The PDK used here is ASAP7 with modified .lib files: the timing, capacitance and power values were changed, while the .lef, .gds and wire RC files are unchanged. All results below are for the modified .lib, and differ from what the original PDK gives.

[src/rtl/fpu_sequencer.sv]
// Instruction sequencer for the 64-bit FP unit: fetches from a 256 x 16 instruction
// memory, decodes, issues operations, waits for completion with a timeout, commits results.
module fpu_sequencer #(
  parameter int unsigned TIMEOUT = 64
) (
  input  logic        clk_i,
  input  logic        rst_ni,
  input  logic        run_i,
  input  logic [15:0] inst_i,
  input  logic        fpu_done_i,
  output logic [7:0]  pc_o,
  output logic        stop_o,
  output logic [1:0]  fpu_op_o,
  output logic        fpu_start_o,
  output logic [3:0]  ra_addr_o,
  output logic [3:0]  rb_addr_o,
  output logic [3:0]  wr_addr_o,
  output logic        wr_en_o,
  output logic        halted_o,
  output logic        err_o,
  output logic [1:0]  err_code_o,
  output logic [15:0] retired_o
);

  localparam int unsigned PC_W   = 8;
  localparam int unsigned ADDR_W = 4;
  localparam int unsigned OP_W   = 2;
  localparam int unsigned RET_W  = 16;
  localparam int unsigned CNT_W  = $clog2(TIMEOUT + 1);

  localparam logic [3:0] OPC_NOP  = 4'h0;
  localparam logic [3:0] OPC_ADD  = 4'h1;
  localparam logic [3:0] OPC_DIV  = 4'h4;
  localparam logic [3:0] OPC_HALT = 4'hF;

  localparam logic [1:0] ERR_NONE     = 2'b00;
  localparam logic [1:0] ERR_ILLEGAL  = 2'b01;
  localparam logic [1:0] ERR_TIMEOUT  = 2'b10;
  localparam logic [1:0] ERR_OVERFLOW = 2'b11;

  localparam logic [PC_W-1:0] PC_LAST = {PC_W{1'b1}};
  // EXEC cycle count starts at 0, so this limit puts HALT exactly TIMEOUT cycles after ISSUE
  localparam logic [CNT_W-1:0] CNT_LIMIT = CNT_W'(TIMEOUT - 2);

  typedef struct packed {
    logic [3:0]        opcode;
    logic [ADDR_W-1:0] rd;
    logic [ADDR_W-1:0] rs1;
    logic [ADDR_W-1:0] rs2;
  } inst_t;

  typedef enum logic [2:0] {
    S_IDLE,
    S_FETCH,
    S_DECODE,
    S_ISSUE,
    S_EXEC,
    S_WRITE,
    S_HALT
  } state_e;

  state_e            state_q, state_d;
  logic [PC_W-1:0]   pc_q, pc_d;
  logic [CNT_W-1:0]  cnt_q, cnt_d;
  logic [RET_W-1:0]  retired_q, retired_d;
  logic              err_q, err_d;
  logic [1:0]        err_code_q, err_code_d;
  logic [ADDR_W-1:0] ra_q, ra_d;
  logic [ADDR_W-1:0] rb_q, rb_d;
  logic [ADDR_W-1:0] wa_q, wa_d;
  logic [OP_W-1:0]   op_q, op_d;
  logic              stop_q, stop_d;
  logic              start_q, start_d;
  logic              wr_en_q, wr_en_d;
  logic              halted_q, halted_d;

  inst_t ir;
  logic  retire;
  logic  advance;

  assign ir = inst_t'(inst_i);

  // Next-state, datapath and registered-output decode
  always_comb begin
    state_d    = state_q;
    pc_d       = pc_q;
    cnt_d      = cnt_q;
    retired_d  = retired_q;
    err_d      = err_q;
    err_code_d = err_code_q;
    ra_d       = ra_q;
    rb_d       = rb_q;
    wa_d       = wa_q;
    op_d       = op_q;
    retire     = 1'b0;
    advance    = 1'b0;

    case (state_q)
      S_IDLE: begin
        pc_d = '0;
        if (run_i) begin
          state_d    = S_FETCH;
          retired_d  = '0;
          err_d      = 1'b0;
          err_code_d = ERR_NONE;
        end
      end

      S_FETCH: state_d = S_DECODE;

      S_DECODE: begin
        ra_d = ir.rs1;
        rb_d = ir.rs2;
        wa_d = ir.rd;
        op_d = OP_W'(ir.opcode - 4'd1);
        if ((ir.opcode >= OPC_ADD) && (ir.opcode <= OPC_DIV)) begin
          state_d = S_ISSUE;
        end else if (ir.opcode == OPC_NOP) begin
          retire  = 1'b1;
          advance = 1'b1;
        end else if (ir.opcode == OPC_HALT) begin
          retire  = 1'b1;
          state_d = S_HALT;
        end else begin
          state_d    = S_HALT;
          err_d      = 1'b1;
          err_code_d = ERR_ILLEGAL;
        end
      end

      S_ISSUE: begin
        cnt_d   = '0;
        state_d = S_EXEC;
      end

      // Completion wins over timeout on the final allowed cycle
      S_EXEC: begin
        if (fpu_done_i) begin
          state_d = S_WRITE;
        end else if (cnt_q == CNT_LIMIT) begin
          state_d    = S_HALT;
          err_d      = 1'b1;
          err_code_d = ERR_TIMEOUT;
        end else begin
          cnt_d = cnt_q + CNT_W'(1);
        end
      end

      S_WRITE: begin
        retire  = 1'b1;
        advance = 1'b1;
      end

      S_HALT: begin
        if (run_i) begin
          state_d    = S_FETCH;
          pc_d       = '0;
          retired_d  = '0;
          err_d      = 1'b0;
          err_code_d = ERR_NONE;
        end
      end

      default: state_d = S_IDLE;
    endcase

    // The last address never wraps; stepping past it is an overflow error
    if (advance) begin
      if (pc_q == PC_LAST) begin
        state_d    = S_HALT;
        err_d      = 1'b1;
        err_code_d = ERR_OVERFLOW;
      end else begin
        pc_d    = pc_q + PC_W'(1);
        state_d = S_FETCH;
      end
    end

    if (retire && (retired_q != {RET_W{1'b1}})) begin
      retired_d = retired_q + RET_W'(1);
    end

    stop_d   = (state_d == S_IDLE) || (state_d == S_HALT);
    halted_d = (state_d == S_HALT);
    start_d  = (state_d == S_ISSUE);
    wr_en_d  = (state_d == S_WRITE);
  end

  always_ff @(posedge clk_i or negedge rst_ni) begin
    if (!rst_ni) begin
      state_q    <= S_IDLE;
      pc_q       <= '0;
      cnt_q      <= '0;
      retired_q  <= '0;
      err_q      <= 1'b0;
      err_code_q <= ERR_NONE;
      ra_q       <= '0;
      rb_q       <= '0;
      wa_q       <= '0;
      op_q       <= '0;
      stop_q     <= 1'b1;
      start_q    <= 1'b0;
      wr_en_q    <= 1'b0;
      halted_q   <= 1'b0;
    end else begin
      state_q    <= state_d;
      pc_q       <= pc_d;
      cnt_q      <= cnt_d;
      retired_q  <= retired_d;
      err_q      <= err_d;
      err_code_q <= err_code_d;
      ra_q       <= ra_d;
      rb_q       <= rb_d;
      wa_q       <= wa_d;
      op_q       <= op_d;
      stop_q     <= stop_d;
      start_q    <= start_d;
      wr_en_q    <= wr_en_d;
      halted_q   <= halted_d;
    end
  end

  assign pc_o        = pc_q;
  assign stop_o      = stop_q;
  assign fpu_op_o    = op_q;
  assign fpu_start_o = start_q;
  assign ra_addr_o   = ra_q;
  assign rb_addr_o   = rb_q;
  assign wr_addr_o   = wa_q;
  assign wr_en_o     = wr_en_q;
  assign halted_o    = halted_q;
  assign err_o       = err_q;
  assign err_code_o  = err_code_q;
  assign retired_o   = retired_q;

endmodule

[config.mk]
export PLATFORM = asap7
export DESIGN_NAME = fpu_sequencer
export DESIGN_NICKNAME = d
export VERILOG_FILES = /design/src/rtl/fpu_sequencer.sv
export SDC_FILE = /design/constraint.sdc
export NUM_CORES = 1
export LEC_CHECK = 0
export BUFFER_PORTS_ARGS = -buffer_cell BUFx2_ASAP7_75t_R
export CORE_ASPECT_RATIO = 1.4
export CORE_MARGIN = 0.5
export CORE_UTILIZATION = 50
export CORNER = WC
export DETAILED_ROUTE_END_ITERATION = 10
export GPL_TIMING_DRIVEN = 1
export PLACE_DENSITY = 0.77
export SLEW_MARGIN = 0
export SYNTH_ARGS = -nofsm -noshare
export SYNTH_HDL_FRONTEND = slang
export SYNTH_SLANG_ARGS = --single-unit
export WC_NLDM_LIB_FILES = /design/modified/asap7sc7p5t_AO_RVT_SS_nldm_211120.lib /design/modified/asap7sc7p5t_INVBUF_RVT_SS_nldm_220122.lib /design/modified/asap7sc7p5t_OA_RVT_SS_nldm_211120.lib /design/modified/asap7sc7p5t_SIMPLE_RVT_SS_nldm_211120.lib /design/modified/asap7sc7p5t_SEQ_RVT_SS_nldm_220123.lib
[constraint.sdc]
# times in ps, capacitances in fF
create_clock -name clk_i -period 325 [get_ports clk_i]
set_clock_uncertainty 5 [all_clocks]
set_input_delay 65 -clock clk_i [delete_from_list [all_inputs] [get_ports clk_i]]
set_output_delay 65 -clock clk_i [all_outputs]
set_load 5 [all_outputs]
[asap7_excerpts/config.mk]
# From asap7/config.mk (excerpt)
# A value set with ?= is a default, which the design's own settings replace.
export DONT_USE_CELLS          = *x1p*_ASAP7* *xp*_ASAP7*
export DONT_USE_CELLS          += SDF* ICG*
export MIN_ROUTING_LAYER       ?= M2
export MIN_CLK_ROUTING_LAYER   ?= M4
export MAX_ROUTING_LAYER       ?= M7
[asap7_excerpts/tech.lef]
# From asap7/lef/asap7_tech_1x_201209.lef (excerpt)
LAYER M1
  TYPE ROUTING ;
  DIRECTION VERTICAL ;
  PITCH 0.036 ;
  WIDTH 0.018 ;
END M1
LAYER M2
  TYPE ROUTING ;
  DIRECTION HORIZONTAL ;
  WIDTH 0.018 ;
  PITCH 0.045 0.036 ;
END M2
LAYER M3
  TYPE ROUTING ;
  DIRECTION VERTICAL ;
  PITCH 0.036 ;
  WIDTH 0.018 ;
END M3
LAYER M4
  TYPE ROUTING ;
  DIRECTION HORIZONTAL ;
  PITCH 0.048 ;
  WIDTH 0.024 ;
END M4
LAYER M5
  TYPE ROUTING ;
  DIRECTION VERTICAL ;
  PITCH 0.048 ;
  WIDTH 0.024 ;
END M5
LAYER M6
  TYPE ROUTING ;
  DIRECTION HORIZONTAL ;
  PITCH 0.064 ;
  WIDTH 0.032 ;
END M6
LAYER M7
  TYPE ROUTING ;
  DIRECTION VERTICAL ;
  PITCH 0.064 ;
  WIDTH 0.032 ;
  TYPE ROUTING ;
  DIRECTION VERTICAL ;
END M7
# From asap7/lef/asap7sc7p5t_28_R_1x_220121a.lef (excerpt)
SITE asap7sc7p5t
  CLASS CORE ;
  SIZE 0.054 BY 0.270 ;
END asap7sc7p5t
[asap7_excerpts/setRC.tcl]
# From asap7/setRC.tcl (excerpt)
# Resistance in kohm and capacitance in fF, per um of wire. Final timing uses extracted values instead.
set_layer_rc -layer M2 -resistance 4.62311E-02 -capacitance 1.84542E-01
set_layer_rc -layer M3 -resistance 3.63251E-02 -capacitance 1.53955E-01
set_layer_rc -layer M4 -resistance 2.03083E-02 -capacitance 1.89434E-01
set_layer_rc -layer M5 -resistance 1.93005E-02 -capacitance 1.71593E-01
set_layer_rc -layer M6 -resistance 1.18619E-02 -capacitance 1.76146E-01
set_layer_rc -layer M7 -resistance 1.25311E-02 -capacitance 1.47030E-01
set_wire_rc -signal -resistance 3.23151E-02 -capacitance 1.73323E-01
set_wire_rc -clock -resistance 5.13971E-02 -capacitance 1.44549E-01
[asap7_excerpts/modified/cells.lib]
/* modified .lib (not the original values) */
/* Excerpt of the modified library that the flow read. It holds, for a selection of cell families,
   the type with the most instances after synthesis (run 1). It also covers part of the worst setup
   path after layout (run 1). Delay tables are given for some arcs of that path, cut to the rows and
   columns near its slews and loads. Where several tables fit an arc's edges, the slowest sets its
   delay; tables that set no delay on this path are left out. The other tables are samples, cut to
   their first index points. Units and nominal conditions, the same in each file, are given once.
   Everything else is left out. */
/* /design/modified/asap7sc7p5t_AO_RVT_SS_nldm_211120.lib (modified) */
library (asap7sc7p5t_AO_RVT_SS_nldm_211120) {
  delay_model : table_lookup;
  capacitive_load_unit (1,ff);
  leakage_power_unit : "1pW";
  time_unit : "1ps";
  voltage_unit : "1V";
  nom_voltage : 0.63;
  lu_table_template (delay_template_7x7_x1) {
    variable_1 : input_net_transition;
    variable_2 : total_output_net_capacitance;
  }
  power_lut_template (power_template_7x7_x1) {
    variable_1 : input_transition_time;
    variable_2 : total_output_net_capacitance;
  }
  cell (AO21x1_ASAP7_75t_R) {
    area : 0.08748;
    leakage_power () {
      value : 1547.7;
    }
    pin (Y) {
      direction : output;
      function : "(A1 * A2) + (B)";
      max_capacitance : 46.08;
      internal_power () {
        related_pin : "B";
        when : "(!A1 * !A2)";
        rise_power (power_template_7x7_x1) {
          index_1 ("5, 10, 20");
          index_2 ("0.72, 1.44, 2.88");
          values ( \
            "0.0990809, 0.102331, 0.104815", \
            "0.0962108, 0.0995869, 0.102306", \
            "0.090934, 0.0939211, 0.0973036" \
          );
        }
      }
    }
    pin (A1) {
      direction : input;
      capacitance : 0.550521;
      rise_capacitance : 0.550521;
      fall_capacitance : 0.542554;
    }
    pin (A2) {
      direction : input;
      capacitance : 0.56523;
      rise_capacitance : 0.564975;
      fall_capacitance : 0.56523;
    }
    pin (B) {
      direction : input;
      capacitance : 0.566181;
      rise_capacitance : 0.562115;
      fall_capacitance : 0.566181;
    }
  }
  cell (AO221x1_ASAP7_75t_R) {
    area : 0.1458;
    pin (Y) {
      direction : output;
      function : "(A1 * A2) + (B1 * B2) + (C)";
      max_capacitance : 46.08;
      timing () {
        related_pin : "C";
        timing_sense : positive_unate;
        timing_type : combinational;
        when : "(A1 * !A2 * !B1 * !B2)";
        cell_rise (delay_template_7x7_x1) {
          index_1 ("10, 20, 40");
          index_2 ("0.72, 1.44");
          values ( \
            "18.6581, 22.1885", \
            "21.209, 24.7547", \
            "26.0011, 29.5506" \
          );
        }
      }
    }
    pin (A1) {
      direction : input;
      capacitance : 0.467756;
      rise_capacitance : 0.464721;
      fall_capacitance : 0.467756;
    }
    pin (A2) {
      direction : input;
      capacitance : 0.432995;
      rise_capacitance : 0.432022;
      fall_capacitance : 0.432995;
    }
    pin (B1) {
      direction : input;
      capacitance : 0.517512;
      rise_capacitance : 0.517393;
      fall_capacitance : 0.517512;
    }
    pin (B2) {
      direction : input;
      capacitance : 0.482635;
      rise_capacitance : 0.482635;
      fall_capacitance : 0.478258;
    }
    pin (C) {
      direction : input;
      capacitance : 0.479248;
      rise_capacitance : 0.474764;
      fall_capacitance : 0.479248;
    }
  }
}
/* /design/modified/asap7sc7p5t_INVBUF_RVT_SS_nldm_220122.lib (modified) */
library (asap7sc7p5t_INVBUF_RVT_SS_nldm_211120) {
  lu_table_template (delay_template_7x7_x1) {
    variable_1 : input_net_transition;
    variable_2 : total_output_net_capacitance;
  }
  power_lut_template (power_template_7x7_x1) {
    variable_1 : input_transition_time;
    variable_2 : total_output_net_capacitance;
  }
  cell (BUFx2_ASAP7_75t_R) {
    area : 0.0729;
    leakage_power () {
      value : 1659.59;
    }
    pin (Y) {
      direction : output;
      function : "A";
      max_capacitance : 92.16;
    }
    pin (A) {
      direction : input;
      capacitance : 0.48624;
      rise_capacitance : 0.48624;
      fall_capacitance : 0.48612;
    }
  }
  cell (BUFx6f_ASAP7_75t_R) {
    area : 0.1458;
    pin (Y) {
      direction : output;
      function : "A";
      max_capacitance : 184.32;
      timing () {
        related_pin : "A";
        timing_sense : positive_unate;
        timing_type : combinational;
        cell_rise (delay_template_7x7_x1) {
          index_1 ("10, 20");
          index_2 ("11.52, 23.04");
          values ( \
            "24.055, 33.3486", \
            "26.6524, 35.9256" \
          );
        }
      }
    }
    pin (A) {
      direction : input;
      capacitance : 1.07447;
      rise_capacitance : 1.07447;
      fall_capacitance : 1.0733;
    }
  }
  cell (INVx1_ASAP7_75t_R) {
    area : 0.04374;
    leakage_power () {
      value : 1004.16;
    }
    pin (Y) {
      direction : output;
      function : "!A";
      max_capacitance : 46.08;
      timing () {
        related_pin : "A";
        timing_sense : negative_unate;
        timing_type : combinational;
        cell_rise (delay_template_7x7_x1) {
          index_1 ("20, 40");
          index_2 ("1.44, 2.88, 5.76, 11.52");
          values ( \
            "13.8199, 20.2278, 32.9153, 58.2951", \
            "18.5101, 25.465, 38.1893, 63.4919" \
          );
        }
      }
      internal_power () {
        related_pin : "A";
        rise_power (power_template_7x7_x1) {
          index_1 ("5, 10");
          index_2 ("0.72, 1.44");
          values ( \
            "0.0853318, 0.0866491", \
            "0.0828925, 0.0847701" \
          );
        }
      }
    }
    pin (A) {
      direction : input;
      capacitance : 0.584554;
      rise_capacitance : 0.584554;
      fall_capacitance : 0.583893;
    }
  }
}
/* /design/modified/asap7sc7p5t_OA_RVT_SS_nldm_211120.lib (modified) */
library (asap7sc7p5t_OA_RVT_SS_nldm_211120) {
  lu_table_template (delay_template_7x7_x1) {
    variable_1 : input_net_transition;
    variable_2 : total_output_net_capacitance;
  }
  cell (OA211x2_ASAP7_75t_R) {
    area : 0.11664;
    leakage_power () {
      value : 1683.54;
    }
    pin (Y) {
      direction : output;
      function : "(A1 * B * C) + (A2 * B * C)";
      max_capacitance : 92.16;
      timing () {
        related_pin : "A1";
        timing_sense : positive_unate;
        timing_type : combinational;
        cell_rise (delay_template_7x7_x1) {
          index_1 ("5, 10, 20");
          index_2 ("1.44, 2.88, 5.76");
          values ( \
            "21.5653, 25.2843, 31.5095", \
            "22.3562, 26.066, 32.2988", \
            "24.0441, 27.7648, 33.9867" \
          );
        }
      }
    }
    pin (A1) {
      direction : input;
      capacitance : 0.484194;
      rise_capacitance : 0.481558;
      fall_capacitance : 0.484194;
    }
    pin (A2) {
      direction : input;
      capacitance : 0.515101;
      rise_capacitance : 0.515101;
      fall_capacitance : 0.51462;
    }
    pin (B) {
      direction : input;
      capacitance : 0.390488;
      rise_capacitance : 0.390488;
      fall_capacitance : 0.38513;
    }
    pin (C) {
      direction : input;
      capacitance : 0.401417;
      rise_capacitance : 0.401417;
      fall_capacitance : 0.394048;
    }
  }
}
/* /design/modified/asap7sc7p5t_SIMPLE_RVT_SS_nldm_211120.lib (modified) */
library (asap7sc7p5t_SIMPLE_RVT_SS_nldm_211120) {
  lu_table_template (delay_template_7x7_x1) {
    variable_1 : input_net_transition;
    variable_2 : total_output_net_capacitance;
  }
  cell (AND2x2_ASAP7_75t_R) {
    area : 0.08748;
    leakage_power () {
      value : 3184.43;
    }
    pin (Y) {
      direction : output;
      function : "(A * B)";
      max_capacitance : 92.16;
    }
    pin (A) {
      direction : input;
      capacitance : 0.402746;
      rise_capacitance : 0.402746;
      fall_capacitance : 0.393439;
    }
    pin (B) {
      direction : input;
      capacitance : 0.441349;
      rise_capacitance : 0.440899;
      fall_capacitance : 0.441349;
    }
  }
  cell (AND5x1_ASAP7_75t_R) {
    area : 0.11664;
    pin (Y) {
      direction : output;
      function : "(A * B * C * D * E)";
      max_capacitance : 368.64;
      timing () {
        related_pin : "C";
        timing_sense : positive_unate;
        timing_type : combinational;
        cell_rise (delay_template_7x7_x1) {
          index_1 ("20, 40, 80");
          index_2 ("5.76, 11.52");
          values ( \
            "90.0777, 126.716", \
            "93.8807, 130.514", \
            "101.025, 137.66" \
          );
        }
      }
    }
    pin (A) {
      direction : input;
      capacitance : 0.432922;
      rise_capacitance : 0.431349;
      fall_capacitance : 0.432922;
    }
    pin (B) {
      direction : input;
      capacitance : 0.389777;
      rise_capacitance : 0.389777;
      fall_capacitance : 0.381264;
    }
    pin (C) {
      direction : input;
      capacitance : 0.388586;
      rise_capacitance : 0.388586;
      fall_capacitance : 0.378554;
    }
    pin (D) {
      direction : input;
      capacitance : 0.388327;
      rise_capacitance : 0.388327;
      fall_capacitance : 0.378852;
    }
    pin (E) {
      direction : input;
      capacitance : 0.422545;
      rise_capacitance : 0.422545;
      fall_capacitance : 0.411006;
    }
  }
  cell (NAND2x1_ASAP7_75t_R) {
    area : 0.08748;
    leakage_power () {
      value : 1060.7;
    }
    pin (Y) {
      direction : output;
      function : "(!A) + (!B)";
      max_capacitance : 46.08;
      timing () {
        related_pin : "A";
        timing_sense : negative_unate;
        timing_type : combinational;
        cell_rise (delay_template_7x7_x1) {
          index_1 ("5, 10");
          index_2 ("0.72, 1.44");
          values ( \
            "14.3414, 18.8888", \
            "15.9167, 20.5032" \
          );
        }
      }
    }
    pin (A) {
      direction : input;
      capacitance : 1.12838;
      rise_capacitance : 1.12838;
      fall_capacitance : 1.08875;
    }
    pin (B) {
      direction : input;
      capacitance : 1.12782;
      rise_capacitance : 1.12771;
      fall_capacitance : 1.12782;
    }
  }
  cell (NOR2x1_ASAP7_75t_R) {
    area : 0.08748;
    leakage_power () {
      value : 1244.33;
    }
    pin (Y) {
      direction : output;
      function : "(!A * !B)";
      max_capacitance : 46.08;
      timing () {
        related_pin : "A";
        timing_sense : negative_unate;
        timing_type : combinational;
        cell_rise (delay_template_7x7_x1) {
          index_1 ("5, 10");
          index_2 ("0.72, 1.44, 2.88");
          values ( \
            "8.92461, 11.9007, 17.7878", \
            "9.96915, 12.9673, 18.8787" \
          );
        }
      }
    }
    pin (A) {
      direction : input;
      capacitance : 1.21286;
      rise_capacitance : 1.17789;
      fall_capacitance : 1.21286;
    }
    pin (B) {
      direction : input;
      capacitance : 1.23279;
      rise_capacitance : 1.23279;
      fall_capacitance : 1.23057;
    }
  }
  cell (OR3x1_ASAP7_75t_R) {
    area : 0.08748;
    leakage_power () {
      value : 1237.79;
    }
    pin (Y) {
      direction : output;
      function : "(A) + (B) + (C)";
      max_capacitance : 46.08;
      timing () {
        related_pin : "A";
        timing_sense : positive_unate;
        timing_type : combinational;
        cell_rise (delay_template_7x7_x1) {
          index_1 ("5, 10, 20");
          index_2 ("0.72, 1.44, 2.88");
          values ( \
            "10.973, 13.7528, 19.0796", \
            "11.9677, 14.7612, 20.1131", \
            "13.9515, 16.7302, 22.0213" \
          );
        }
      }
    }
    pin (A) {
      direction : input;
      capacitance : 0.680982;
      rise_capacitance : 0.680982;
      fall_capacitance : 0.680064;
    }
    pin (B) {
      direction : input;
      capacitance : 0.63352;
      rise_capacitance : 0.625343;
      fall_capacitance : 0.63352;
    }
    pin (C) {
      direction : input;
      capacitance : 0.634166;
      rise_capacitance : 0.623088;
      fall_capacitance : 0.634166;
    }
  }
  cell (TIEHIx1_ASAP7_75t_R) {
    area : 0.04374;
    leakage_power () {
      value : 1.04952;
    }
    pin (H) {
      direction : output;
      function : "1";
    }
  }
  cell (XNOR2x2_ASAP7_75t_R) {
    area : 0.16038;
    leakage_power () {
      value : 2361.57;
    }
    pin (Y) {
      direction : output;
      function : "(A * B) + (!A * !B)";
      max_capacitance : 92.16;
      timing () {
        related_pin : "A";
        timing_sense : positive_unate;
        timing_type : combinational;
        when : "B";
        cell_rise (delay_template_7x7_x1) {
          index_1 ("5, 10, 20");
          index_2 ("1.44, 2.88, 5.76");
          values ( \
            "22.2359, 26.3395, 33.4299", \
            "23.1587, 27.2638, 34.3548", \
            "24.9774, 29.075, 36.1683" \
          );
        }
      }
    }
    pin (A) {
      direction : input;
      capacitance : 0.839038;
      rise_capacitance : 0.838281;
      fall_capacitance : 0.839038;
    }
    pin (B) {
      direction : input;
      capacitance : 0.798676;
      rise_capacitance : 0.798676;
      fall_capacitance : 0.719493;
    }
  }
}
/* /design/modified/asap7sc7p5t_SEQ_RVT_SS_nldm_220123.lib (modified) */
library (asap7sc7p5t_SEQ_RVT_SS_nldm_220123) {
  lu_table_template (delay_template_7x7) {
    variable_1 : input_net_transition;
    variable_2 : total_output_net_capacitance;
  }
  power_lut_template (passive_power_template_7x1) {
    variable_1 : input_transition_time;
  }
  cell (DFFASRHQNx1_ASAP7_75t_R) {
    area : 0.37908;
    leakage_power () {
      value : 3243.56;
    }
    pin (QN) {
      direction : output;
      function : "IQN";
      max_capacitance : 46.08;
      timing () {
        related_pin : "CLK";
        timing_sense : non_unate;
        timing_type : rising_edge;
        cell_fall (delay_template_7x7) {
          index_1 ("20, 40");
          index_2 ("1.44, 2.88");
          values ( \
            "73.3269, 84.2634", \
            "78.6432, 89.5872" \
          );
        }
      }
    }
    pin (CLK) {
      direction : input;
      capacitance : 0.529458;
      rise_capacitance : 0.529458;
      fall_capacitance : 0.528743;
      internal_power () {
        when : "(!D * !RESETN * !SETN * !QN)";
        rise_power (passive_power_template_7x1) {
          index_1 ("5, 10");
          values ( \
            "0.297175, 0.294974" \
          );
        }
      }
    }
    pin (D) {
      direction : input;
      capacitance : 0.643929;
      rise_capacitance : 0.643929;
      fall_capacitance : 0.636465;
    }
    pin (RESETN) {
      direction : input;
      capacitance : 0.858911;
      rise_capacitance : 0.858911;
      fall_capacitance : 0.855301;
    }
    pin (SETN) {
      direction : input;
      capacitance : 1.25222;
      rise_capacitance : 1.25222;
      fall_capacitance : 1.2516;
    }
    ff (IQN,IQNN) {
      clear : "!SETN";
      clocked_on : "CLK";
      next_state : "!D";
      preset : "!RESETN";
    }
  }
}
The following results are with the modified .lib, not the original.
## Use of the excerpt's cells after synthesis (run 1)

Cells by type:

| cell type | count | area (um^2) |
|---|---|---|
| INVx1 | 57 | 2.493 |
| DFFASRHQNx1 | 55 | 20.849 |
| AO21x1 | 38 | 3.324 |
| AND2x2 | 28 | 2.449 |
| OR3x1 | 21 | 1.837 |
| NOR2x1 | 19 | 1.662 |
| OA211x2 | 14 | 1.633 |
| BUFx2 | 11 | 0.802 |
| NAND2x1 | 7 | 0.612 |
| XNOR2x2 | 4 | 0.642 |
| AO221x1 | 4 | 0.583 |
| AND5x1 | 3 | 0.350 |
| BUFx6f | 1 | 0.146 |
| TIEHIx1 | 1 | 0.044 |
| types not in the excerpt (18) | 78 | 8.617 |
| total | 341 | 46.044 |

## Worst setup path after layout (run 1), arc by arc

Loads are pin plus wire capacitance. Wire resistance can move a delay away from a plain table lookup.

- Kind: register to register
- Launch clock arrival: 63.7 ps

Arc by arc:

| cell type | arc | transitions | input wire delay (ps) | input transition (ps) | output load (fF) | arc delay (ps) |
|---|---|---|---|---|---|---|
| DFFASRHQNx1 | CLK to QN | rise to fall | 0.0 | 36.9 | 1.84 | 80.8 |
| INVx1 | A to Y | fall to rise | 0.1 | 38.4 | 3.42 | 27.3 |
| AND3x2 | C to Y | rise to rise | 0.3 | 39.5 | 1.18 | 46.0 |
| AO21x1 | A1 to Y | rise to rise | 0.1 | 20.1 | 1.09 | 21.3 |
| BUFx6f | A to Y | rise to rise | 0.0 | 15.4 | 14.16 | 25.2 |
| AND5x1 | C to Y | rise to rise | 3.6 | 33.5 | 0.62 | 60.0 |
| AO221x1 | C to Y | rise to rise | 0.1 | 23.0 | 0.78 | 22.2 |

- Data arrival time: 350.7 ps
- Required time: 361.4 ps
- Setup slack: 10.7 ps

The following results are with the modified .lib, not the original.
==> results of run 1 <==
==> per-layer routing <==
metal / track usage, % / wire, µm
M2: 20.8 / 293
M3: 22.4 / 489
M4: 1.98 / 60
M5: 3.60 / 37
M6: 0 / 0
M7: 0 / 0
==> cells in the final DEF, fill, tap and decap left out, types with 5 or more instances in the layout <==
cell and count:
BUFx6f 9, OR3x1 21, AND2x2 28, BUFx4 5
BUFx3 29, TIEHIx1 55, DFFASRHQNx1 55, NAND2x1 7
OA211x2 14, OR2x2 10, AO32x1 5, BUFx2 64
AND3x1 13, OAI21x1 5, AO21x1 38, OR4x1 8
NOR2x1 19, OA21x2 7, INVx1 57, AND4x1 6
==> path summary, 6_finish.rpt <==
kind	end	slack, ps	start	depth (start not counted)
min in group clk_i	wr_en_o	29	fpu_done_i	2
max reg2reg	retired_o[5]	11	state_q[1]	6
min	pc_o[2]	12	rst_ni	1
min reg2reg	fpu_op_o[0]	66	fpu_op_o[0]	2
max	retired_o[5]	11	state_q[1]	6
max in group asynchronous	pc_o[0]	208	rst_ni	2
==> worst max-delay path: stages, from the launching register on <==
cell and delay, ps:
DFFASRHQNx1 81, INVx1 27, AND3x2 46, AO21x1 21, BUFx6f 25, AND5x1 60
AO221x1 22
==> through the flow <==
stage / hold WS [ps] / worst slack (ps) / std cells / cell area (µm²) / power [µW]
global placement: 66.6 / 10.4 / 559 / 57.6 / 620
CTS: 12.6 / 2.26 / 567 / 58.5 / 711
finish: 12.0 / 10.7 / 569 / 58.6 / 709
detailed placement: 67.3 / 6.61 / 559 / 57.6 / 622
global route: 11.6 / 3.63 / 569 / 58.6 / 731
floorplan: 27.0 / 0.752 / 395 / 48.5 / 543
==> registers in the layout (all words and copies together) (netlist names), 2 cells and up <==
register / count
ra_addr_o: 4
pc_o: 8
err_code_o: 2
cnt_q: 7
retired_o: 16
fpu_op_o: 2
rb_addr_o: 4
wr_addr_o: 4
state_q: 3
==> kinds of logic (layout without fill, tap and decap cells) <==
logic type	count (synthesis)	count (layout)	synth area share [%]
xor gates and xnor gates	5	5	1.74
DFF	55	55	45.3
AOI/OAI and AO/OA	83	83	19.6
other	1	55	0.0950
buffers and inverters	74	166	8.36
and+or+nand+nor	123	123	24.9
==> Yosys cell counts <==
cell          n  area [µm²]
AND2x4        1       0.146
BUFx6f        1       0.146
OR4x1         8       0.816
XNOR2x2       4       0.642
OA21x2        7       0.714
OR3x1        21        1.84
AO22x1        1       0.131
AO211x2       2       0.467
INVx2         1      0.0583
INVx1        57        2.49
AND3x1       14        1.22
AND4x1        6       0.612
BUFx2        11       0.802
NAND2x1       7       0.612
AO32x1        5       0.583
AOI211x1      2       0.350
NOR2x1       19        1.66
DFFASRHQNx1  55        20.8
XOR2x2        1       0.160
AOI221x1      1       0.204
BUFx3         4       0.350
AO21x1       38        3.32
OR5x1         2       0.233
TIEHIx1       1      0.0437
OAI21x1       5       0.583
AND5x1        3       0.350
AO221x1       4       0.583
AOI21x1       4       0.467
OA211x2      14        1.63
OR2x2        10       0.875
NOR3x1        4       0.642
AND2x2       28        2.45
==> power groups by stage <==
stage                     clock [µW]  sequential (µW)  combinational [µW]
after floorplan                    0              264                 278
after global placement             0              266                 354
after detailed placement           0              267                 355
after CTS                       92.5              262                 357
after global routing            96.7              264                 370
final                           90.6              261                 357
==> repair_timing <==
| item | in CTS | in global routing |
|---|---|---|
| endpoints found under the hold margin | 0 | 0 |
| setup buffers | 0 | 2 |
| setup endpoints to repair | 0 | 3 |
==> area by class of cell <==
class / count / area [µm²]
fill: 507 / 30.4
multi-input combinational: 211 / 21.3
tie: 55 / 2.41
tap: 82 / 2.39
clock buffer: 7 / 0.802
inverter: 58 / 2.55
timing repair buffer: 100 / 8.22
sequential: 55 / 20.8
clock inverter: 1 / 0.102
==> out/qor.txt, run 1 <==
final setup violation count - 0
WS Path Type - flip-flop to flip-flop
Area growth, synth to finish - 27.4%
Total Wirelength - 881 µm
Post-route DRC - 0
first-pass GRT wire length - 1.45 mm
worst hold path class - input pin to asynchronous set/reset pin
worst slew pin tran - 132 ps
Worst slew margin - 58.7%
hpwl dp - 697 µm
Flop pwr share - 36.9%
# H-tree levels - 2
clk sinks - 55
post-route ant nets - 0
sequential area share after synthesis - 45.3%
Sw Ratio - 39.1%
CTS Buf Count - 5
Gate power share - 50.3%
synthesized area - 46.0 µm²
I/O pin total - 65
routed len/inst - 1.55 µm
synth unique cells - 32
Global Route Usage Sum - 10.0%
clk buf depth - 2
Die X - 9.11 µm
share of layout cells above drive strength 1 - 36.3%
fin nets - 506
drt via density - 6.24
P_int - 431 µW
clk slew on worst S/H paths - 37 ps
via count - 3548
Final Util - 65.8%
critical path launch point type - flip-flop
Die H - 12.4 µm
flops & latches, synth - 55
fmax - 3.18 GHz
Ys Warns - 1
RSZ-0062 raised after global routing - false
global route total overflow - 0
Slew Limit Fails - 0
Core ar. - 89.1 µm²
WP data required - 361 ps
Clk Latency, worst-skew pair - 64 ps
largest net degree at the start of global routing - 23
Crit. End Element - flip-flop
NetSw - 277 µW
Worst Path Max Fanout - 21
Detailed Route Iter0 Violations - 48
die footprint - 113 µm²
CTS Hold Buffers Added - 0
vias in the first global route - 3461
minimum clock period - 314 ps
post-route clock period utilization - 96.7%
syn avg cell area - 0.135 µm²
routability cong. - 0.559
CTS tree - done
Clock Power Share - 12.8%
max-cap viol count - 0
initial cell density of the core - 51.7%
Final Hold Viols - 0
Root Driver - BUFx4
Leak Pwr - 0.647 µW
row cnt - 41
Data arrival, critical path - 351 ps
diode count - 0
Port-buffer cells - 64
Power Dens Cells - 12100 nW/µm²
Setup TNS Final - 0 ps
Cells after Synth - 341
status - completed
DR pass1 iterations - 3
quantity of gates resized following cts - 0
worst vdd ir - 0.00425 V
(Power assumes the default switching activity.)
==> run 2, diff against run 1 <==
Settings changed: PLACE_DENSITY 0.77 to 0.74.
Clock period 325 ps to 290 ps, I/O delays scaled along.
The following results are with the modified .lib, not the original.
==> run 2 against run 1 <==
Against the previous run: critical path type unchanged; highest routed layer unchanged; global-route usage is 1.0 points higher; count of clock-buffer cells in the layout fell by 1; sequential cell count did not move; largest cell class unchanged; the run now ends with negative setup slack unresolved; sequential power up 12%; die area unchanged; first-iteration DRC count increased by 40%; non-clock buffer count is 47 higher; wire length rose by 12%; combinational power rose by 33%.
==> out/qor.txt, run 2 (same netlist as run 1, synthesis figures left out) <==
M4 WL - 79 µm (+32%)
Die X - 9.11 µm (unchanged)
WP data required - 326 ps (-35 ps)
Root Driver - BUFx4
I/O pin total - 65 (unchanged)
cell area after placement - 60.6 µm² (+5.3%)
hpwl dp - 756 µm (+8.5%)
Data arrival, critical path - 344 ps (-7 ps)
Final Instance Area - 64.5 µm² (+10%)
Die H - 12.4 µm (unchanged)
Final Hold Viols - 0 (unchanged)
CTS Buf Count - 5 (unchanged)
via count - 3834 (+8.1%)
critical path launch point type - flip-flop
vias in the first global route - 3624 (+4.7%)
post-route clock period utilization - 106% (+9.4 points)
clk slew on worst S/H paths - 39 ps (+2 ps)
Post-route DRC - 0 (unchanged)
row cnt - 41 (unchanged)
post-route ant nets - 0 (unchanged)
DR WL M3 - 556 µm (+14%)
final setup violation count - 19 (+19)
RSZ-0062 raised after global routing - true
status - finished, violations left
diode count - 0 (unchanged)
Detailed Route Iter0 Violations - 67 (+40%)
clk sinks - 55 (unchanged)
Clk Latency, worst-skew pair - 65 ps (about the same)
share of layout cells above drive strength 1 - 44.9% (+8.6 points)
failing checks - negative setup slack
Area growth, synth to finish - 40.2%
die footprint - 113 µm² (unchanged)
first-pass GRT wire length - 1.57 mm (+8.6%)
Setup TNS Final - -187 ps (-187 ps)
final worst slack - -17.7 ps (-28.3 ps)
routed len/inst - 1.60 µm (+3.1%)
initial cell density of the core - 51.7% (unchanged)
max FFs per register - 16 (unchanged)
worst vdd ir - 0.00444 V (+4.5%)
M2 WL - 311 µm (+6.1%)
Core ar. - 89.1 µm² (unchanged)
most frequent cells in the layout - BUFx3, BUFx2, DFFASRHQNx1, TIEHIx1, INVx1
Global Route Usage Sum - 11.1% (+1.0 points)
routability cong. - 0.573 (+2.4%)
global route total overflow - 0 (unchanged)
Crit. End Element - flip-flop
Power Dens Cells - 13800 nW/µm² (+14%)
minimum clock period - 308 ps (-6.68 ps)
largest net degree at the start of global routing - 19 (-17%)
clk buf depth - 2 (unchanged)
fmax - 3.25 GHz (+2.2%)
worst slew pin tran - 92.4 ps (-39.8 ps)
Port-buffer cells - 64 (unchanged)
Leak Pwr - 0.782 µW (+21%)
max-cap viol count - 0 (unchanged)
Slew Limit Fails - 0 (unchanged)
drt via density - 6.22 (-0.18%)
WS Path Type - flip-flop to flip-flop
Worst Path Max Fanout - 13 (-38%)
DR pass1 iterations - 4 (+1)
worst hold path class - input pin to asynchronous set/reset pin
Worst slew margin - 71.1% (+12 points)
fin nets - 553 (+9.3%)
commonest non-fill, non-tap cell in the layout - BUFx3
CTS tree - done
# H-tree levels - 2 (unchanged)
Total Wirelength - 983 µm (+12%)
==> run 2: critical path: stages, from the launching register on <==
cell and delay (ps):
DFFASRHQNx1 77, OR5x1 50, OR4x1 34, OR5x1 48, AOI21x1 16, BUFx6f 24, AO221x1 30
==> run 2: metal layers <==
| metal | GRT usage [%] | part of all wire [%] | vias up |
|---|---|---|---|
| M1 | - | - | 1480 |
| M2 | 21.8 | 32 | 2071 |
| M3 | 25.7 | 57 | 224 |
| M4 | 2.25 | 8.0 | 59 |
| M5 | 3.57 | 3.7 | 0 |
| M6 | 0 | 0 | 0 |
| M7 | 0 | 0 | - |
==> run 2: final timing paths <==
| kind | startpoint | end | slack, ps | depth (start not counted) |
|---|---|---|---|---|
| min in group clk_i | inst_i[10] | wr_addr_o[2] | 27 | 3 |
| worst max-delay path | retired_o[4] | retired_o[5] | -18 | 6 |
| max in group asynchronous | rst_ni | retired_o[3] | 181 | 3 |
| worst min-delay path | rst_ni | pc_o[2] | 9 | 2 |
| worst min register to register | fpu_op_o[0] | fpu_op_o[0] | 64 | 2 |
| worst max register to register | retired_o[4] | retired_o[5] | -18 | 6 |
==> run 2: layout make-up <==
class | count | area, µm²
multi-input cells | 211 | 22.3
tie cells | 55 | 2.41
fillers | 481 | 24.5
clock buffers | 6 | 0.948
inverters | 58 | 2.62
well taps | 82 | 2.39
clock inverters | 2 | 0.452
repair buffers | 147 | 12.6
flip-flops and latches | 55 | 20.8
==> run 2: metrics by stage <==
stage	worst slack, ps	hold WS [ps]	std cells	util [%]	total power [µW]
after global routing	-24.2	7.07	616	72.5	916
after CTS	-16.6	8.63	605	71.0	874
after global placement	-16.0	66.8	591	68.1	729
final	-17.7	8.70	616	72.5	891
after detailed placement	-20.0	66.1	591	68.1	732
after floorplan	-32.1	20.0	395	-	618
==> run 2: timing repair <==
item,4_1_cts,5_1_grt
hold buffers,1,0
setup buffers,5,11
endpoints found under the setup margin,31,34
cloned,0,0
hold endpoints to repair,11,0
pin swaps,16,24
gates resized for setup,18,11
==> run 2: power by group <==
| part | internal (µW) | switching, µW | leakage, µW |
|---|---|---|---|
| logic | 229 | 247 | 0.671 |
| clock network | 53.3 | 67.5 | 0.0218 |
| registers | 270 | 23.4 | 0.0895 |
==> run 3, diff against run 2 <==
Settings changed: CORE_MARGIN 0.5 to 3, CORE_UTILIZATION 50 to 40, PLACE_DENSITY 0.74 to not set.
The following results are with the modified .lib, not the original.
==> run 3 against run 2 <==
Against the previous run: the run still ends with negative setup slack unresolved; combinational power decreased by 1%; die area increased to 2.5 times the previous value; register-to-register slack got worse by 2 ps; clock power decreased by 18%; non-clock buffer count decreased by 7; critical path type unchanged; setup slack got worse by 2.1 ps; via count decreased by 3.4%; sequential power about the same; count of clock-buffer cells in the layout decreased by 1; sequential share of layout area increased by 0.25 points; hold slack got worse by 6.7 ps; power decreased by 3.1%.
==> out/qor.txt, run 3 (same netlist as run 1, synthesis figures left out) <==
Top Family by Delay on Critical Path - simple AND/OR/NAND/NOR gates
share of layout cells above drive strength 1 - 44.6% (-0.35 points)
Detailed Route Iter0 Violations - 86 (+28%)
CTS Buf Count - 5 (unchanged)
Final Hold Viols - 0 (unchanged)
via count - 3703 (-3.4%)
status - finished, violations left
Post-route DRC - 0 (unchanged)
fin nets - 546 (-1.3%)
fmax - 3.23 GHz (-0.68%)
clk slew on worst S/H paths - 41 ps (+2 ps)
first-pass GRT wire length - 1.81 mm (+15%)
Die H - 18.7 µm (+51%)
Global Route Usage Sum - 4.95% (-6.1 points)
Leak Pwr - 0.783 µW (+0.17%)
# H-tree levels - 2 (unchanged)
RSZ-0062 raised after global routing - true
post-route ant nets - 0 (unchanged)
worst vdd ir - 0.00456 V (+2.6%)
Worst Path Max Fanout - 6 (-7)
die footprint - 282 µm² (+150%)
Root Driver - BUFx4
Total Wirelength - 1.16 mm (+18%)
clk buf depth - 2 (unchanged)
commonest non-fill, non-tap cell in the layout - BUFx3
I/O pin total - 65 (unchanged)
worst slew pin tran - 126 ps (+34.0 ps)
Clk Latency, worst-skew pair - 66 ps (about the same)
CTS Hold Buffers Added - 0 (-1)
cell area after placement - 60.6 µm² (about the same)
CTS tree - done
drt via density - 5.98 (-3.9%)
DR pass1 iterations - 3 (-1)
failing checks - negative setup slack
initial cell density of the core - 41.1% (-11 points)
Slew Limit Fails - 0 (unchanged)
Worst slew margin - 60.5% (-11 points)
filler instances - 659 (+37%)
Data arrival, critical path - 364 ps (+20 ps)
Crit path largest cell delay - 79 ps (+2 ps)
Power Dens Cells - 13500 nW/µm² (-2.4%)
routed len/inst - 1.87 µm (+17%)
worst hold path class - input pin to asynchronous set/reset pin
row cnt - 46 (+12%)
Core ar. - 112 µm² (+26%)
max-cap viol count - 0 (unchanged)
Final Instance Area - 64.0 µm² (-0.77%)
Die X - 15.1 µm (+65%)
Slowest cell on crit path - DFFASRHQNx1
critical path launch point type - flip-flop
Area growth, synth to finish - 39.1%
final worst slack - -19.8 ps (-2.12 ps)
global route total overflow - 0 (unchanged)
routability cong. - 0.541 (-5.5%)
most frequent cells in the layout - BUFx3, BUFx2, DFFASRHQNx1, TIEHIx1, INVx1
crit-path cells - OR5x1 > OR4x1 > OR5x1 > BUFx3 > OA211x2 > AO21x1
minimum clock period - 310 ps (+2.12 ps)
WP data required - 344 ps (+17 ps)
final setup violation count - 16 (-3)
Final Util - 57.2% (-15 points)
Port-buffer cells - 64 (unchanged)
cell repeated most along the worst path - OR5x1
clk sinks - 55 (unchanged)
Crit. End Element - flip-flop
hpwl dp - 923 µm (+22%)
worst path bufs/invs - 1 (unchanged)
vias in the first global route - 3609 (-0.41%)
diode count - 0 (unchanged)
post-route clock period utilization - 107% (+0.73 points)
max FFs per register - 16 (unchanged)
largest net degree at the start of global routing - 26 (+7)
WS Path Type - flip-flop to flip-flop
## run 3: cell count changes in the layout (fill, tap and decap cells not counted)
cell / change
INVx6: +2
BUFx6f: +4
BUFx3: -5
CKINVDCx6p67: -1
BUFx24: -1
BUFx2: -6
INVx1: -2
INVx3: +2
## run 3: through the flow
stage	TNS [ps]	worst slack, ps	hold slack [ps]	instances	total power, µW
global placement	-185	-18.6	66.1	596	730
floorplan	-369	-32.1	20.0	395	618
global route	-332	-24.6	1.47	619	895
detailed placement	-230	-22.3	66.7	596	732
CTS	-184	-17.5	3.59	607	843
finish	-199	-19.8	1.95	619	863
## run 3: area by class of cell
class / count / area [µm²] / share of cell area (%)
Tie cell: 55 / 2.41 / 3.76
Sequential cell: 55 / 20.8 / 32.6
Tap cell: 92 / 2.68 / 4.19
Clock inverter: 3 / 0.335 / 0.524
Inverter: 58 / 2.68 / 4.19
Timing Repair Buffer: 140 / 12.3 / 19.2
Clock buffer: 5 / 0.510 / 0.797
Multi-Input combinational cell: 211 / 22.3 / 34.8
## run 3: timing repair
action | 4_1_cts | 5_1_grt
gates resized for setup | 12 | 27
setup buffers | 3 | 12
pin swaps | 12 | 11
setup endpoints to repair | 22 | 38
## run 3: path summary, 6_finish.rpt
kind / endpoint / slack [ps] / cells past startpoint / start
worst max-delay path: retired_o[4] / -20 / 6 / retired_o[3]
worst min-delay path: fpu_op_o[0] / 2 / 1 / rst_ni
worst max register to register: retired_o[4] / -20 / 6 / retired_o[3]
worst min register to register: fpu_op_o[0] / 64 / 2 / fpu_op_o[0]
max in group asynchronous: pc_o[6] / 193 / 2 / rst_ni
min in group clk_i: wr_addr_o[1] / 27 / 3 / inst_i[9]
## run 3: metal layers
| metal | wire length, µm | GRT usage (%) |
|---|---|---|
| M5 | 65 | 1.98 |
| M2 | 412 | 9.44 |
| M3 | 592 | 10.6 |
| M6 | 0 | 0 |
| M4 | 89 | 1.89 |
| M7 | 0 | 0 |
## run 3: where the power goes
part	leakage, µW	internal, µW	switching, µW
clock	0.0158	29.1	69.7
sequential	0.0895	270	22.6
combinational	0.678	224	246
